**src/rtl/timeout_scheduler.sv**
```systemverilog
// timeout_scheduler: round-robin sharing of one wrapping timeout counter among N requesters
module timeout_scheduler #(
  parameter int N       = 4,
  parameter int IDX_W   = 2,
  parameter int W       = 3,
  parameter int TIMEOUT = 6,
  parameter int ZERO    = 0
) (
  input  logic             clk,
  input  logic             rst,
  input  logic [N-1:0]     req,
  input  logic             tick,
  output logic [N-1:0]     gnt,
  output logic [IDX_W-1:0] owner,
  output logic             busy,
  output logic [W-1:0]     time_val,
  output logic [N-1:0]     timeout
);
  typedef enum logic [1:0] {IDLE, COUNT, RELEASE} state_t;
  state_t state, state_n;
  logic [IDX_W-1:0] last, last_n, owner_n, sel, cand;
  logic [N-1:0] gnt_n, timeout_n;
  logic [W-1:0] time_n;
  logic found;
  assign busy = state == COUNT;
  // first requester after the last served one, wrapping modulo N
  always_comb begin
    sel = '0;
    found = 1'b0;
    cand = '0;
    for (int k = 1; k <= N; k++) begin
      cand = IDX_W'((int'(last) + k) % N);
      if (!found && req[cand]) begin
        sel = cand;
        found = 1'b1;
      end
    end
  end
  // next state: grant in IDLE, abort before expiry in COUNT, single-cycle RELEASE
  always_comb begin
    state_n = state;
    gnt_n = gnt;
    owner_n = owner;
    time_n = time_val;
    timeout_n = '0;
    last_n = last;
    case (state)
      IDLE: if (found) begin
        gnt_n = N'(1) << sel;
        owner_n = sel;
        time_n = W'(ZERO);
        state_n = COUNT;
      end
      COUNT: if (!req[owner]) begin
        gnt_n = '0;
        time_n = W'(ZERO);
        last_n = owner;
        state_n = IDLE;
      end else if (tick && time_val != W'(TIMEOUT)) begin
        time_n = time_val + 1'b1;
      end else if (tick) begin
        time_n = W'(ZERO);
        timeout_n = N'(1) << owner;
        gnt_n = '0;
        last_n = owner;
        state_n = RELEASE;
      end
      default: state_n = IDLE;
    endcase
  end
  // state and output registers, cleared immediately by reset
  always_ff @(posedge clk or posedge rst) begin
    if (rst) begin
      state <= IDLE;
      gnt <= '0;
      owner <= '0;
      time_val <= W'(ZERO);
      timeout <= '0;
      last <= IDX_W'(N - 1);
    end else begin
      state <= state_n;
      gnt <= gnt_n;
      owner <= owner_n;
      time_val <= time_n;
      timeout <= timeout_n;
      last <= last_n;
    end
  end
endmodule

```
**config.mk**
```make
export PLATFORM = ihp-sg13g2
export DESIGN_NAME = timeout_scheduler
export DESIGN_NICKNAME = d
export VERILOG_FILES = /design/src/rtl/timeout_scheduler.sv
export SDC_FILE = /design/constraint.sdc
export NUM_CORES = 1
export LEC_CHECK = 0
export CAP_MARGIN = 15
export CORE_AREA = 35 35 98 101
export DETAILED_ROUTE_END_ITERATION = 16
export DIE_AREA = 0 0 133 136
export DONT_BUFFER_PORTS = 1
export HOLD_SLACK_MARGIN = 0.08
export SETUP_SLACK_MARGIN = 0.1
export SLEW_MARGIN = 30
export SYNTH_ARGS = -nofsm -noshare
export SYNTH_HDL_FRONTEND = slang
export SYNTH_SLANG_ARGS = --single-unit
```
**constraint.sdc**
```tcl
create_clock -name clk -period 3.04 [get_ports clk]
set_input_delay 0.76 -clock clk [delete_from_list [all_inputs] [get_ports clk]]
set_output_delay 0.76 -clock clk [all_outputs]
set_load 0.01 [all_outputs]
```
==> flow_metrics.tcl <==
set metrics [dict create \
    max-cap-violations 0 \
    path_delay_family "flip-flops" \
    fillers 234 \
    crit_fanout 6 \
    wl_per_cell_um 31.1 \
    drc_errors 0 \
    holdWs_ns 0.335 \
    final_common_cell "dfrbpq_1" \
    rows 16 \
    synth.avg_cell_area_um2 18.0 \
    crit_path_start_kind "flip-flop" \
    core_area_mm2 0.00380 \
    reg2reg_slack_ns 1.83 \
    place_inst 89 \
    final_cells 97 \
    ir_drop_mv 2.84 \
    fin_setup_tns_ns 0 \
    timing.fmax_mhz 710 \
    hp-class "flip-flop to flip-flop" \
    cp_num_buf_inv 0 \
    finalSetupViolations 0 \
    vias 643 \
    drt-initial-drc-count 31 \
    crit_arrival_ns 0.65 \
    hold_violations 0 \
    grt_max_degree 9 \
    synth_top_area_share_pct 52.6 \
    power_density_mw_per_mm2 447 \
    crit_cells 1 \
    die_w_um 133 \
    grt_remaining_overflow 0 \
    path_class "flip-flop to output port" \
    tightest_slew_ns 0.258 \
    grt.total_usage_pct 2.29 \
    place_hpwl_mm 2.43 \
    n_tap_cell 0 \
    firstDrtPassIters 4 \
    grt_pass1_wl_mm 4.37 \
    finalCritPeriodShare_pct 46.3 \
    die_area_mm2 0.0181 \
    grt_pass1_vias 589 \
    cts.sinks 17 \
    cts-resized-gates 0 \
    critical_path.max_stage_delay_ns 0.24 \
    reg2reg_depth 4 \
    clock_skew_ns 0.00986 \
    pre_cts_slack_ns 1.45 \
    final_cell_mix "dfrbpq_1 (17), inv_1 (10), nor2_1 (7)" \
    cts_tree "built" \
    crit_required_ns 2.28 \
    status "finished clean" \
    htree_levels 2 \
    cts.clk_slew.worst_paths_ns 0.06 \
    numCtsBuffers 5 \
    viasPerCell 6.63 \
    drtAntennaViolNets 0 \
    relSlewSlack_pct 89.7 \
    worst_path_max_delay_cell "dfrbpq_1" \
    fin_ws_ns 1.63 \
    cts_root_buf "buf_2" \
    synth_area_leaders "dfrbpq_1 (53%), mux2_1 (6.9%), a21o_1 (4.0%), nor3_1 (3.4%), o21ai_1 (3.4%)" \
    end_kind "output port" \
    insertion_delay_ns 0.19 \
    die_h_um 136 \
    syn_nets 95 \
    endpoint "busy" \
    yosysWarningCount 1 \
    hold_buffers 0 \
    worstPathCellList "nor2b_2" \
    p_leak_nw 141 \
    ff_latch_area_um2 833 \
    multi_input_area_um2 688 \
    ys_ff_latch 17 \
    antenna_cells 0 \
    gp_congestion 0.488 \
    r2r_start "owner[0]$_DFFE_PP0P_" \
    drv_slew 0 \
    nNetsFinal 103 \
    fin_area_mm2 0.00165 \
    ys_seq_area_share_pct 52.6 \
    start_util_pct 41.7 \
    placed_area_mm2 0.00158 \
    drv_fanout 0 \
    syn_inst 88 \
    area_growth_pct 3.89 \
    clock_path_buffers 2 \
    fin_crit_ns 1.41 \
    drt_wl_total_mm 3.01 \
    synth_top_area_cell "dfrbpq_1" \
    io_pins 21 \
    synth_area_mm2 0.00158 \
    worst_r2r_endpoint "gnt[2]$_DFFE_PP0P_" \
    rsz0062_at_grt "no" \
    portBuffers 0 \
    drive_above_1_share_pct 9.28 \
    cts_setup_buffers 0 \
    synth_cell_type_count 23 \
    antenna_found_initial 0 \
    crit_start "state[0]$_DFFE_PP0P_" \
]
-- worst register-to-register path, stage delays in order (launching register included) --
cell      delay, ns
dfrbpq_1       0.32
mux4_1         0.32
and2_1         0.11
a21o_1         0.19
mux2_1         0.16
-- synth_stat cells --
| cell type | count |
|---|---|
| nor2_1 | 7 |
| nor3_1 | 6 |
| nand4_1 | 2 |
| inv_4 | 1 |
| dfrbpq_1 | 17 |
| a22oi_1 | 1 |
| nand2_1 | 4 |
| buf_4 | 1 |
| nor2b_1 | 1 |
| xnor2_1 | 1 |
| nor4_2 | 1 |
| inv_1 | 7 |
| mux4_1 | 1 |
| o21ai_1 | 6 |
| mux2_1 | 6 |
| nand2b_1 | 5 |
| a221oi_1 | 1 |
| and2_1 | 4 |
| a21o_1 | 5 |
| nand3_1 | 3 |
| nor2b_2 | 2 |
| and3_1 | 2 |
| a21oi_1 | 4 |
-- per-stage QoR --
stage / utilization [%] / total power, W
detailed placement: 41.7 / 0.000661
global placement: 41.7 / 0.000655
finish: 43.3 / 0.000735
floorplan: - / 0.000613
CTS: 43.3 / 0.000747
global route: 43.3 / 0.000776
-- per-layer routing --
metal	wire, µm	GRT usage, %	up-vias
Metal4	6	0	0
Metal1	-	-	337
Metal3	1370	3.71	4
Metal2	1630	5.68	302
Metal5	0	0	-
-- state kept, by name, indices dropped and copies added (netlist names) --
register,count
gnt,4
last,2
owner,2
state,2
time_val,3
timeout,4
-- kinds of logic after synthesis --
| group | after synthesis | synth area share (%) |
|---|---|---|
| AO/OA/AOI/OAI | 17 | 11.3 |
| XOR/XNOR | 1 | 0.916 |
| buffers and inverters | 9 | 4.01 |
| flip-flops | 17 | 52.6 |
| multiplexers | 7 | 9.28 |
| AND/OR/NAND/NOR | 37 | 21.9 |
-- power breakdown --
group,switching (W),internal [W]
clock,0.0000502,0.0000356
combinational,0.0000867,0.000105
sequential,0.0000637,0.000394
-- how the worst min path moves through the flow --
stage	start	cells past startpoint	slack (ns)	to
after detailed placement	last[0]$_DFFE_PP1P_	1	0.32	last[0]$_DFFE_PP1P_
after global placement	last[0]$_DFFE_PP1P_	1	0.32	last[0]$_DFFE_PP1P_
after global routing	last[0]$_DFFE_PP1P_	1	0.35	last[0]$_DFFE_PP1P_
after CTS	last[0]$_DFFE_PP1P_	1	0.34	last[0]$_DFFE_PP1P_
after floorplan	last[0]$_DFFE_PP1P_	1	0.30	last[0]$_DFFE_PP1P_
final	last[0]$_DFFE_PP1P_	1	0.33	last[0]$_DFFE_PP1P_
-- layout make-up --
class | instances | area share [%]
clock buffer | 5 | 2.76
clock inverter | 3 | 0.992
inverter | 8 | 2.98
multi-input combinational | 62 | 41.8
sequential | 17 | 50.6
timing repair buffer | 2 | 0.882
Power figures use the tool's default switching activity.
